$ cat src/rtl/axil_pkg.sv
// Shared AXI4-Lite definitions for the register file: widths,
// response codes and the byte-lane merge helper.
package axil_pkg;

   localparam int DATA_W = 32;
   localparam int STRB_W = DATA_W / 8;

   typedef enum logic [1:0] {
      RESP_OKAY   = 2'b00,
      RESP_SLVERR = 2'b10
   } axi_resp_e;

   function automatic logic [DATA_W-1:0] apply_strb(
      input logic [DATA_W-1:0] old_w,
      input logic [DATA_W-1:0] new_w,
      input logic [STRB_W-1:0] strb
   );
      logic [DATA_W-1:0] r;
      r = old_w;
      for (int i = 0; i < STRB_W; i++) begin
         if (strb[i]) begin
            r[8*i +: 8] = new_w[8*i +: 8];
         end
      end
      return r;
   endfunction

endpackage

$ cat src/rtl/axil_wr_join.sv
// Captures AW and W independently, joins them into one commit pulse
// and owns the B channel; at most one write is in flight.
module axil_wr_join
   import axil_pkg::*;
(
   input  logic              clk,
   input  logic              rst_n,
   input  logic [31:0]       awaddr,
   input  logic              awvalid,
   output logic              awready,
   input  logic [DATA_W-1:0] wdata,
   input  logic [STRB_W-1:0] wstrb,
   input  logic              wvalid,
   output logic              wready,
   output logic [1:0]        bresp,
   output logic              bvalid,
   input  logic              bready,
   input  logic              wr_err,
   output logic              commit,
   output logic [31:0]       wr_addr,
   output logic [DATA_W-1:0] wr_data,
   output logic [STRB_W-1:0] wr_strb
);

   logic              rdy_q, rdy_d;
   logic              aw_q, aw_d;
   logic              w_q, w_d;
   logic              bvalid_q, bvalid_d;
   logic [1:0]        bresp_q, bresp_d;
   logic [31:0]       addr_q, addr_d;
   logic [DATA_W-1:0] data_q, data_d;
   logic [STRB_W-1:0] strb_q, strb_d;
   logic              aw_hs, w_hs;

   // rdy_q keeps both readies low while in reset and lifts them
   // on the first edge afterwards.
   assign awready = rdy_q & ~aw_q & ~bvalid_q;
   assign wready  = rdy_q & ~w_q & ~bvalid_q;
   assign aw_hs   = awvalid & awready;
   assign w_hs    = wvalid & wready;
   assign commit  = aw_q & w_q & ~bvalid_q;

   always_comb begin
      rdy_d    = 1'b1;
      aw_d     = aw_q;
      w_d      = w_q;
      bvalid_d = bvalid_q;
      bresp_d  = bresp_q;
      addr_d   = addr_q;
      data_d   = data_q;
      strb_d   = strb_q;
      if (aw_hs) begin
         aw_d   = 1'b1;
         addr_d = awaddr;
      end
      if (w_hs) begin
         w_d    = 1'b1;
         data_d = wdata;
         strb_d = wstrb;
      end
      if (commit) begin
         bvalid_d = 1'b1;
         bresp_d  = wr_err ? RESP_SLVERR : RESP_OKAY;
      end
      if (bvalid_q && bready) begin
         aw_d     = 1'b0;
         w_d      = 1'b0;
         bvalid_d = 1'b0;
         bresp_d  = RESP_OKAY;
      end
   end

   always_ff @(posedge clk or negedge rst_n) begin
      if (!rst_n) begin
         rdy_q    <= 1'b0;
         aw_q     <= 1'b0;
         w_q      <= 1'b0;
         bvalid_q <= 1'b0;
         bresp_q  <= RESP_OKAY;
         addr_q   <= '0;
         data_q   <= '0;
         strb_q   <= '0;
      end else begin
         rdy_q    <= rdy_d;
         aw_q     <= aw_d;
         w_q      <= w_d;
         bvalid_q <= bvalid_d;
         bresp_q  <= bresp_d;
         addr_q   <= addr_d;
         data_q   <= data_d;
         strb_q   <= strb_d;
      end
   end

   assign bvalid  = bvalid_q;
   assign bresp   = bresp_q;
   assign wr_addr = addr_q;
   assign wr_data = data_q;
   assign wr_strb = strb_q;

endmodule

$ cat src/rtl/axil_regfile.sv
// AXI4-Lite register file: NCTRL r/w control words then NSTAT status words.
// Optional AXIL_REGFILE_SLVERR_EN: SLVERR on out-of-range and status writes.
module axil_regfile
   import axil_pkg::*;
#(
   parameter int unsigned NCTRL     = 8,
   parameter int unsigned NSTAT     = 4,
   parameter logic [31:0] BASE_ADDR = 32'h0000_0000
) (
   input  logic                    clk,
   input  logic                    rst_n,
   input  logic [31:0]             s_axi_awaddr,
   input  logic [2:0]              s_axi_awprot,
   input  logic                    s_axi_awvalid,
   output logic                    s_axi_awready,
   input  logic [DATA_W-1:0]       s_axi_wdata,
   input  logic [STRB_W-1:0]       s_axi_wstrb,
   input  logic                    s_axi_wvalid,
   output logic                    s_axi_wready,
   output logic [1:0]              s_axi_bresp,
   output logic                    s_axi_bvalid,
   input  logic                    s_axi_bready,
   input  logic [31:0]             s_axi_araddr,
   input  logic [2:0]              s_axi_arprot,
   input  logic                    s_axi_arvalid,
   output logic                    s_axi_arready,
   output logic [DATA_W-1:0]       s_axi_rdata,
   output logic [1:0]              s_axi_rresp,
   output logic                    s_axi_rvalid,
   input  logic                    s_axi_rready,
   output logic [32*NCTRL-1:0]     ctrl_out,
   input  logic [32*NSTAT-1:0]     stat_in
);

   logic [DATA_W-1:0] ctrl_q [NCTRL];
   logic [DATA_W-1:0] ctrl_d [NCTRL];

   logic              commit;
   logic              wr_err;
   logic [31:0]       wr_addr;
   logic [DATA_W-1:0] wr_data;
   logic [STRB_W-1:0] wr_strb;
   logic [31:0]       wr_off;
   logic [29:0]       wr_idx;
   logic              wr_ctrl;

   axil_wr_join u_wr_join (
      .clk     (clk),
      .rst_n   (rst_n),
      .awaddr  (s_axi_awaddr),
      .awvalid (s_axi_awvalid),
      .awready (s_axi_awready),
      .wdata   (s_axi_wdata),
      .wstrb   (s_axi_wstrb),
      .wvalid  (s_axi_wvalid),
      .wready  (s_axi_wready),
      .bresp   (s_axi_bresp),
      .bvalid  (s_axi_bvalid),
      .bready  (s_axi_bready),
      .wr_err  (wr_err),
      .commit  (commit),
      .wr_addr (wr_addr),
      .wr_data (wr_data),
      .wr_strb (wr_strb)
   );

   assign wr_off = wr_addr - BASE_ADDR;
   assign wr_idx = wr_off[31:2];

   always_comb begin
      wr_ctrl = 1'b0;
      for (int k = 0; k < NCTRL; k++) begin
         ctrl_d[k] = ctrl_q[k];
         if (wr_idx == 30'(k)) begin
            wr_ctrl = 1'b1;
            if (commit) begin
               ctrl_d[k] = apply_strb(ctrl_q[k], wr_data, wr_strb);
            end
         end
      end
   end

   always_ff @(posedge clk or negedge rst_n) begin
      if (!rst_n) begin
         for (int k = 0; k < NCTRL; k++) begin
            ctrl_q[k] <= '0;
         end
      end else begin
         for (int k = 0; k < NCTRL; k++) begin
            ctrl_q[k] <= ctrl_d[k];
         end
      end
   end

   for (genvar g = 0; g < NCTRL; g++) begin : g_ctrl_out
      assign ctrl_out[32*g +: 32] = ctrl_q[g];
   end

   logic              rdy_q, rdy_d;
   logic              rvalid_q, rvalid_d;
   logic [DATA_W-1:0] rdata_q, rdata_d;
   logic [1:0]        rresp_q, rresp_d;
   logic [31:0]       rd_off;
   logic [29:0]       rd_idx;
   logic [DATA_W-1:0] rd_word;
   logic              rd_hit;
   logic              rd_err;
   logic              ar_hs;

   assign rd_off = s_axi_araddr - BASE_ADDR;
   assign rd_idx = rd_off[31:2];

   // Unmatched indices fall through with rd_word = 0.
   always_comb begin
      rd_word = '0;
      rd_hit  = 1'b0;
      for (int k = 0; k < NCTRL; k++) begin
         if (rd_idx == 30'(k)) begin
            rd_word = ctrl_q[k];
            rd_hit  = 1'b1;
         end
      end
      for (int k = 0; k < NSTAT; k++) begin
         if (rd_idx == 30'(NCTRL + k)) begin
            rd_word = stat_in[32*k +: 32];
            rd_hit  = 1'b1;
         end
      end
   end

`ifdef AXIL_REGFILE_SLVERR_EN
   assign wr_err = ~wr_ctrl;
   assign rd_err = ~rd_hit;
`else
   assign wr_err = 1'b0;
   assign rd_err = 1'b0;
`endif

   assign s_axi_arready = rdy_q & ~rvalid_q;
   assign ar_hs         = s_axi_arvalid & s_axi_arready;

   always_comb begin
      rdy_d    = 1'b1;
      rvalid_d = rvalid_q;
      rdata_d  = rdata_q;
      rresp_d  = rresp_q;
      if (rvalid_q && s_axi_rready) begin
         rvalid_d = 1'b0;
      end
      if (ar_hs) begin
         rvalid_d = 1'b1;
         rdata_d  = rd_word;
         rresp_d  = rd_err ? RESP_SLVERR : RESP_OKAY;
      end
   end

   always_ff @(posedge clk or negedge rst_n) begin
      if (!rst_n) begin
         rdy_q    <= 1'b0;
         rvalid_q <= 1'b0;
         rdata_q  <= '0;
         rresp_q  <= RESP_OKAY;
      end else begin
         rdy_q    <= rdy_d;
         rvalid_q <= rvalid_d;
         rdata_q  <= rdata_d;
         rresp_q  <= rresp_d;
      end
   end

   assign s_axi_rvalid = rvalid_q;
   assign s_axi_rdata  = rdata_q;
   assign s_axi_rresp  = rresp_q;

   logic unused_ok;
   assign unused_ok = ^{s_axi_awprot, s_axi_arprot, rd_off[1:0],
                        wr_off[1:0], rd_hit, wr_ctrl};

endmodule

$ cat config.mk
export PLATFORM = ihp-sg13g2
export DESIGN_NAME = axil_regfile
export DESIGN_NICKNAME = d
export VERILOG_FILES = /design/src/rtl/axil_pkg.sv /design/src/rtl/axil_wr_join.sv /design/src/rtl/axil_regfile.sv
export SDC_FILE = /design/constraint.sdc
export NUM_CORES = 1
export LEC_CHECK = 0
export ABC_CLOCK_PERIOD_IN_PS = 2200
export BUFFER_PORTS_ARGS = -buffer_cell sg13g2_buf_2
export CORE_MARGIN = 18
export CORE_UTILIZATION = 57
export DETAILED_ROUTE_END_ITERATION = 7
export PLACE_DENSITY = 0.88
export SLEW_MARGIN = 0
export SYNTH_ARGS = -nofsm -noshare
export SYNTH_HDL_FRONTEND = slang
export SYNTH_SLANG_ARGS = --single-unit
$ cat constraint.sdc
create_clock -name clk -period 2.2 [get_ports clk]
set_clock_uncertainty 0.1 [all_clocks]
set_input_delay 0.22 -clock clk [delete_from_list [all_inputs] [get_ports clk]]
set_output_delay 0.22 -clock clk [all_outputs]
set_load 0.005 [all_outputs]
==> results by group, run 1 <==
Status
  – Status: finished, final reports clean

CTS
  – H-tree levels: 3
  – Worst skew pair latency: 330 ps
  – CTS tree: done
  – CTS Root Cell: buf_8
  – Clk slew on worst S/H paths: 30 ps
  – Longest Clk Path Bufs: 3
  – CTS Buf Count: between 50 and 60
  – Sink Count: around 360

Power and ir drop
  – Maximum VDD drop: about 5.5 mV
  – Power per cell area: 438 mW/mm2
  – Leak: 1.28 uW

Cells and area
  – Most common cell after layout, fill and taps aside: buf_2
  – Share of layout cells above drive strength 1: 0.306
  – Most frequent cells in the layout: 553 x buf_2, 359 x dfrbpq_1, 340 x mux2_1, 200 x buf_1, 107 x a22oi_1
  – NumNets Final: ~2300
  – # diodes: 0
  – Multi-input gate area: 0.0115 mm2
  – Final core utilization: 0.735
  – Fill count: roughly 2000
  – Storage element area: 0.0176 mm2
  – Area Growth Syn to Fin: 26.6%

Timing
  – Max-fanout violation count: 0
  – Max Transition Viols Final: 0
  – Final setup violation count: 0
  – Tmin final: 2060 ps
  – Fin. Hold Viols: 0
  – Fin crit share: 0.937
  – Worst Tran Pin Value: ~410 ps
  – Worst slew margin: 0.837
  – FMAX: 485 MHz
  – Setup_tns: 0 ps
  – RSZ-0062 raised after global routing: false

Drt
  – Post-route antenna net violation count: 0
  – Drt via density: 7.38
  – Initial DRC count: between 1500 and 2000
  – WL/cell: ~48 um
  – Metal4 wire length: between 8 and 9 mm
  – DR WL Metal3: 44.1 mm
  – Metal2 WL: 46.9 mm
  – Vias: 15503
  – Final wirelength: 100 mm
  – Number of remaining DRC errors: 0
  – TritonRoute pass-1 iters: 5

Synthesis
  – #FFs+latches synth: 359
  – Area leader, netlist: dfrbpq_1
  – Seq/Total Area, Yosys: 0.563
  – Share of the synthesized area in the top cell type: 0.563
  – Synth unique cells: 32
  – Cell Area, Synth: 0.0313 mm2
  – Synth Instances: approximately 1400
  – Synth area leaders: dfrbpq_1 56%, mux2_1 20%, a22oi_1 3.7%, a221oi_1 2.6%, buf_4 2.3%
  – Synth Area per Inst: around 23 um2
  – Synth warn: 1

Place
  – Post-DP HPWL: 75.2 mm
  – IO buf count: about 520
  – RePlAce Congestion: roughly 0.61

Floorplanning
  – Die W: 270 um
  – Die height: 270 um
  – Initial core utilization: 0.580
  – I/O Pins: 538
  – # rows: 61
  – Tapcell Cnt: 0
  – CORE AREA: 0.0539 mm2
  – Die Area: approximately 0.073 mm2

Worst setup path
  – CP Data Required Time: ~2300 ps
  – Setup CP Type: flip-flop to flip-flop
  – Crit start category: flip-flop
  – Reg2Reg Setup Slack: 140 ps
  – Crit. End Element: flip-flop
  – CP Data Arrival Time: approximately 2200 ps
  – Crit path max fanout: 8

Global route
  – First-pass GRT wire length: 138 mm
  – Pin count of the biggest net entering global routing: 9
  – Vias in the first global route: 14898
  – Initial antenna violation count: 0
  – Overall routing resource usage: 0.172
  – Remaining global-route overflow: 0

Min path
  – Worst hold-check path type: input port to flip-flop

Run
  – Max cap viols: 0
## cell families (layout without fill, tap and decap cells)
logic type,after synthesis,count (layout),synth area share
AO/OA/AOI/OAI,190,190,0.0710
flip-flops,359,359,0.563
AND/OR/NAND/NOR,267,267,0.0910
other,2,5,0.000464
multiplexers,348,348,0.207
buffers and inverters,195,931,0.0678
## cell usage after synthesis
library cell / count
buf_2: 13
and3_1: 16
a22oi_1: 107
and2_1: 44
nand2_1: 40
a221oi_1: 55
a21oi_1: 14
mux2_1: 340
inv_1: 40
nand3_1: 28
buf_1: 68
nor3_1: 3
a21o_1: 2
nor4_2: 9
mux4_1: 8
or2_1: 1
nor2b_1: 13
dfrbpq_1: 359
nor4_1: 10
nor2b_2: 1
nor3_2: 3
buf_4: 50
or4_1: 5
nand4_1: 22
and3_2: 7
tiehi: 1
and4_1: 40
nor2_1: 17
tielo: 1
buf_8: 24
o21ai_1: 12
nand2b_1: 8
## critical path: stages (launching register included)
cell and delay (ps):
dfrbpq_1 190, nor4_1 290, nand4_1 170, buf_2 120, nor3_2 100, nor2b_1 130, buf_1 240, nand3_1 120
buf_1 250, mux2_1 220
## where the power goes
part	switching (uW)	internal, uW
Combinational	909	830
Sequential	403	9820
Clock	1920	3450
## per-layer routing
metal | share of wire | GRT usage | vias to the layer above
Metal1 | - | - | 6800
Metal5 | 0.0032 | 0 | -
Metal4 | 0.088 | 0.0156 | 41
Metal2 | 0.47 | 0.421 | 7543
Metal3 | 0.44 | 0.268 | 1119
## timing repair
action,CTS,global route
hold buffers,67,1
hold endpoints to repair,68,1
resized for setup,0,2
endpoints found under the setup margin,0,26
setup buffers,0,1
## per-stage QoR
step / cells / total power, uW / cell area, um2 / setup WS (ps) / hold WS [ps]
floorplan: 1364 / 11100 / 31300 / 676 / 182
global placement: 1973 / 11800 / 36100 / 121 / 187
detailed placement: 1973 / 11900 / 36100 / 76.2 / 189
CTS: 2098 / 17200 / 39600 / 135 / 0.128
global route: 2100 / 17700 / 39600 / 32.7 / 91.0
finish: 2100 / 17300 / 39600 / 139 / 107
## path summary, 6_finish.rpt
kind	cells past startpoint	to	startpoint
min in group asynchronous	2	ctrl_out[37]$_DFFE_PN0P_	rst_n
min	4	s_axi_rdata[11]$_DFFE_PN0P_	stat_in[75]
max reg2reg	9	ctrl_out[130]$_DFFE_PN0P_	u_wr_join.wr_addr[12]$_DFFE_PN0P_
max	9	ctrl_out[130]$_DFFE_PN0P_	u_wr_join.wr_addr[12]$_DFFE_PN0P_
min reg2reg	2	s_axi_rdata[19]$_DFFE_PN0P_	s_axi_rdata[19]$_DFFE_PN0P_
max in group asynchronous	4	ctrl_out[130]$_DFFE_PN0P_	rst_n
## layout make-up
type / instances / share of cell area
Timing Repair Buffer: 833 / 0.197
Multi-Input combinational cell: 805 / 0.292
Clock inverter: 1 / 0.000137
Clock buffer: 57 / 0.0603
Tie cell: 5 / 0.000916
Inverter: 40 / 0.00550
Sequential cell: 359 / 0.444
## flip-flops by register name (all words and copies together), names as in the netlist
signal             flops
s_axi_rdata           32
u_wr_join.bvalid       1
u_wr_join.wr_addr     30
u_wr_join.wr_data     32
u_wr_join.w_q          1
s_axi_rvalid           1
u_wr_join.aw_q         1
ctrl_out             256
u_wr_join.rdy_q        1
u_wr_join.wr_strb      4
No activity file was read; power rests on OpenSTA's default activity.
==> run 2: changes to the inputs <==
Settings changed: PLACE_DENSITY 0.88 to 0.94.
==> run 2 against run 1 <==
  * Critical endpoint is now ctrl_out[140]$_DFFE_PN0P_
  * Largest power group unchanged
  * First-iteration DRC count grew 2.4%
  * Count of clock-buffer cells in the layout stayed put
  * Cell count fell by 0.67%
==> results by group, run 2 (synthesized netlist as in run 1, its figures left out) <==
Status
  – Status: finished, final reports clean

Floorplanning
  – # rows: 61
  – Die height: 270 um
  – Initial core utilization: 0.580
  – I/O Pins: 538
  – Tapcell Cnt: 0
  – CORE AREA: 0.0539 mm2
  – Die W: 270 um
  – Die Area: ~0.073 mm2

CTS
  – CTS Buf Count: 54
  – CTS tree: done
  – Clk slew on worst S/H paths: around 30 ps
  – Worst skew pair latency: 330 ps
  – Sink Count: around 360
  – H-tree levels: 3
  – CTS Root Cell: buf_8
  – Longest Clk Path Bufs: 3

Place
  – IO buf count: 523
  – RePlAce Congestion: 0.615
  – Placed Instance Area: 0.0359 mm2
  – Post-DP HPWL: 77.4 mm

Global route
  – Overall routing resource usage: 0.181
  – Initial antenna violation count: 0
  – First-pass GRT wire length: roughly 140 mm
  – Pin count of the biggest net entering global routing: 9
  – Remaining global-route overflow: 0
  – Vias in the first global route: 15238

Worst setup path
  – Crit start category: flip-flop
  – Slowest stage cell, crit path: buf_1
  – CP Data Arrival Time: 2120 ps
  – Setup CP Type: flip-flop to flip-flop
  – Crit. End Element: flip-flop
  – Max stage delay on crit path: 300 ps
  – Reg2Reg Setup Slack: 190 ps
  – Cell breakdown of the critical path: nor4_1 -> nand4_1 -> nor3_2 -> nor2b_1 -> buf_2 -> nand3_1 -> buf_1 -> mux2_1
  – Crit path max fanout: 8
  – CP Data Required Time: 2300 ps

Cells and area
  – Storage element area: ~0.018 mm2
  – Fill count: 1972
  – # diodes: 0
  – Number of flip-flops in the largest register: 256
  – Area Growth Syn to Fin: 26.1%
  – Share of layout cells above drive strength 1: 0.304
  – NumNets Final: 2325
  – Most common cell after layout, fill and taps aside: buf_2
  – Most frequent cells in the layout: 548 x buf_2, 359 x dfrbpq_1, 340 x mux2_1, 196 x buf_1, 107 x a22oi_1
  – Multi-input gate area: 0.0115 mm2
  – Final instance area: 0.0394 mm2

Timing
  – Max-fanout violation count: 0
  – Setup_tns: 0 ps
  – Tmin final: slightly above 2000 ps
  – Final setup violation count: 0
  – Worst Tran Pin Value: ~400 ps
  – Max Transition Viols Final: 0
  – WHS: 38.9 ps
  – Worst slew margin: 0.839
  – FMAX: 497 MHz
  – RSZ-0062 raised after global routing: false
  – Fin. Hold Viols: 0
  – Fin crit share: 0.915

Drt
  – Vias: 16149
  – TritonRoute pass-1 iters: 5
  – Metal2 WL: around 49 mm
  – Drt via density: 7.74
  – Post-route antenna net violation count: 0
  – WL/cell: roughly 50 um
  – DR WL Metal3: ~44 mm
  – Final wirelength: 105 mm
  – Number of remaining DRC errors: 0
  – Metal4 wire length: around 12 mm
  – Initial DRC count: 1595

Min path
  – Worst hold-check path type: input port to async pin

Power and ir drop
  – Leak: 1.29 uW
  – Maximum VDD drop: roughly 6 mV
  – Power per cell area: 441 mW/mm2

Run
  – Max cap viols: 0
-- run 2: cell count changes in the layout (fill, tap and decap cells not counted), sizes merged --
cell	previous run	this run
dlygate4sd3	68	67
buf	822	809
-- run 2: area by class of cell --
cell class / count / area share
Clock inverter: 1 / 0.000138
Multi-Input combinational cell: 805 / 0.293
Tie cell: 5 / 0.000920
Clock buffer: 57 / 0.0606
Timing Repair Buffer: 819 / 0.194
Inverter: 40 / 0.00552
Sequential cell: 359 / 0.446
-- run 2: timing repair --
action / 4_1_cts / 5_1_grt
hold buffers: 65 / 2
setup buffers: 0 / 0
gates resized for setup: 0 / 1
endpoints found under the hold margin: 66 / 2
setup endpoints to repair: 0 / 2
-- run 2: path summary, 6_finish.rpt --
path | start | to | depth (start not counted)
worst max register to register | u_wr_join.wr_addr[10]$_DFFE_PN0P_ | ctrl_out[140]$_DFFE_PN0P_ | 8
worst min register to register | s_axi_rdata[30]$_DFFE_PN0P_ | s_axi_rdata[30]$_DFFE_PN0P_ | 2
worst min-delay path | rst_n | ctrl_out[39]$_DFFE_PN0P_ | 1
max in group asynchronous | rst_n | ctrl_out[242]$_DFFE_PN0P_ | 4
min in group clk | s_axi_awaddr[10] | u_wr_join.wr_addr[10]$_DFFE_PN0P_ | 2
worst max-delay path | u_wr_join.wr_addr[10]$_DFFE_PN0P_ | ctrl_out[140]$_DFFE_PN0P_ | 8
-- run 2: per-stage QoR --
stage                     std cells  power, uW  setup slack [ps]   util
final                          2086      17400               187  0.732
after global routing           2086      17700              27.4  0.732
after CTS                      2084      17200               169  0.731
after detailed placement       1961      11900              67.7  0.667
after global placement         1961      11700               165  0.667
after floorplan                1364      11100               676      -
-- run 2: where the power goes --
| part | total [uW] | switching, uW | internal [uW] |
|---|---|---|---|
| registers | 10200 | 425 | 9820 |
| logic | 1780 | 950 | 828 |
| clock network | 5370 | 1910 | 3450 |
| total | 17400 | 3290 | 14100 |
-- run 2: routing by layer --
metal,GRT usage,up-vias,part of all wire
Metal1,-,6763,-
Metal2,0.446,7944,0.47
Metal4,0.0333,60,0.11
Metal5,0,-,0.0033
Metal3,0.267,1382,0.42
-- run 2: critical path: cells and delay by family, from the launching register on --
kind          cells  cell delay, ps
buf+inv           2             460
simple gates      5             930
mux               1             210
flops             1             200
==> run 3: changes to the inputs <==
Settings changed: BUFFER_PORTS_ARGS -buffer_cell sg13g2_buf_2 to -buffer_cell sg13g2_buf_4.
==> run 3 against run 2 <==
  * Count of clock-buffer cells in the layout did not move
  * Sequential share of layout area fell by 3.0 points
  * Highest routed layer unchanged
  * Worst hold slack improved by 84 ps
  * Combinational power up 8%
  * Maximum frequency is 1.4% lower
  * Non-clock buffer count shrank 3
  * Routed wire length rose by 0.24%
  * Register-to-register slack lost 30 ps
  * Sequential power about the same
  * Largest cell class unchanged
==> results by group, run 3 (synthesized netlist as in run 1, its figures left out) <==
CTS
  – Clk slew on worst S/H paths: around 30 ps
  – Worst skew pair latency: 320 ps
  – H-tree levels: 3
  – Sink Count: around 360
  – CTS Root Cell: buf_8
  – Longest Clk Path Bufs: 3
  – CTS Buf Count: 54
  – CTS tree: done

Timing
  – FMAX: a little under 500 MHz
  – Final setup violation count: 0
  – Worst slew margin: 0.835
  – Max-fanout violation count: 0
  – Setup_tns: 0 ps
  – Fin crit share: 0.928
  – RSZ-0062 raised after global routing: false
  – Worst Tran Pin Value: about 410 ps
  – Tmin final: slightly above 2000 ps
  – Fin. Hold Viols: 0
  – Max Transition Viols Final: 0
  – WHS: 123 ps

Power and ir drop
  – Leak: 1.20 uW
  – Total Power: 17600 uW
  – Maximum VDD drop: 6.13 mV
  – Power per cell area: between 400 and 500 mW/mm2

Global route
  – First-pass GRT wire length: 145 mm
  – Vias in the first global route: approximately 15000
  – Initial antenna violation count: 0
  – Remaining global-route overflow: 0
  – Pin count of the biggest net entering global routing: 9
  – Overall routing resource usage: 0.182

Drt
  – Vias: 15837
  – DR WL Metal3: 45.0 mm
  – Final wirelength: around 110 mm
  – Metal4 wire length: between 10 and 15 mm
  – WL/cell: 50.5 um
  – Drt via density: 7.60
  – TritonRoute pass-1 iters: 5
  – Initial DRC count: about 1700
  – Post-route antenna net violation count: 0
  – Metal2 WL: 49.3 mm
  – Number of remaining DRC errors: 0

Place
  – IO buf count: 523
  – Post-DP HPWL: 77.3 mm
  – Placed cells: 1956
  – Placed Instance Area: 0.0388 mm2
  – RePlAce Congestion: 0.608

Cells and area
  – Share of layout cells above drive strength 1: 0.305
  – Finished Layout Cells: 2083
  – Fill count: between 1500 and 2000
  – Most frequent cells in the layout: 531 x buf_4, 359 x dfrbpq_1, 340 x mux2_1, 190 x buf_1, 107 x a22oi_1
  – NumNets Final: between 2000 and 2500
  – Most common cell after layout, fill and taps aside: buf_4
  – # diodes: 0
  – Area Growth Syn to Fin: 35.3%
  – Final instance area: 0.0423 mm2
  – Number of flip-flops in the largest register: 256

Worst setup path
  – Top delay family on crit path: simple AND/OR/NAND/NOR gates
  – Crit. End Element: flip-flop
  – Setup CP Type: flip-flop to flip-flop
  – Slowest stage cell, crit path: nor4_1
  – Buf+Inv Stages, Crit Path: 3
  – CP Data Required Time: ~2300 ps
  – Crit start category: flip-flop
  – Crit path max fanout: 8
  – Max stage delay on crit path: 300 ps
  – Cell breakdown of the critical path: nor4_1 -> nand4_1 -> buf_2 -> nor3_2 -> nor2b_1 -> buf_2 -> nand3_1 -> buf_1 -> mux2_1
  – Most Frequent Cell on Critical Path: buf_2
  – CP Data Arrival Time: 2130 ps

Floorplanning
  – Initial core utilization: 0.580
  – Tapcell Cnt: 0
  – CORE AREA: 0.0539 mm2
  – I/O Pins: 538
  – Die W: 270 um
  – Die height: ~270 um
  – Die Area: 0.0730 mm2
  – # rows: 61

Status
  – Status: finished, final reports clean

Run
  – Max cap viols: 0

Min path
  – Worst hold-check path type: input port to flip-flop
==> run 3: per-layer routing <==
metal	share of wire	up-vias	global-route usage
Metal1	-	6779	-
Metal2	0.47	7796	0.447
Metal3	0.43	1214	0.273
Metal4	0.10	48	0.0277
Metal5	0.0027	-	0
==> run 3: stage by stage <==
stage          utilization  worst slack, ps
3_5_place_dp         0.719              170
4_1_cts              0.784              219
3_3_place_gp         0.719              236
6_report             0.785              158
2_1_floorplan            -              676
5_1_grt              0.785             37.9
==> run 3: timing repair <==
action / CTS / global route
hold buffers: 67 / 1
resized for setup: 0 / 1
endpoints found under the setup margin: 0 / 21
setup buffers: 0 / 1
endpoints found under the hold margin: 68 / 1
==> run 3: where the power goes <==
part           switching, uW  internal [uW]  total (uW)
clock                   1940           3460        5400
sequential               436           9820       10300
combinational            963            965        1930
total                   3340          14200       17600
==> run 3: final cells by class <==
class,count,area [um2],share of cell area
sequential,359,17600,0.416
multi-input combinational,805,11500,0.273
timing repair buffer,816,10500,0.249
clock buffer,57,2390,0.0565
inverter,40,218,0.00515
tie,5,36.3,0.000858
clock inverter,1,5.44,0.000129
==> run 3: final timing paths <==
path                                               from  cells after the start                                 to  slack, ps
setup / recovery           u_wr_join.bvalid$_DFFE_PN0P_                      9          ctrl_out[142]$_DFFE_PN0P_        160
hold / removal                              stat_in[65]                      4         s_axi_rdata[1]$_DFFE_PN0P_        120
setup reg to reg           u_wr_join.bvalid$_DFFE_PN0P_                      9          ctrl_out[142]$_DFFE_PN0P_        160
hold reg to reg              s_axi_rdata[6]$_DFFE_PN0P_                      2         s_axi_rdata[6]$_DFFE_PN0P_        200
max in group asynchronous                         rst_n                      4  u_wr_join.wr_addr[28]$_DFFE_PN0P_       1150
min in group asynchronous                         rst_n                      2           ctrl_out[44]$_DFFE_PN0P_        160
==> run 3: tightest hold or removal path: stages <==
cell	delay (ps)
buf_4	60
a221oi_1	60
and4_1	80
a22oi_1	50
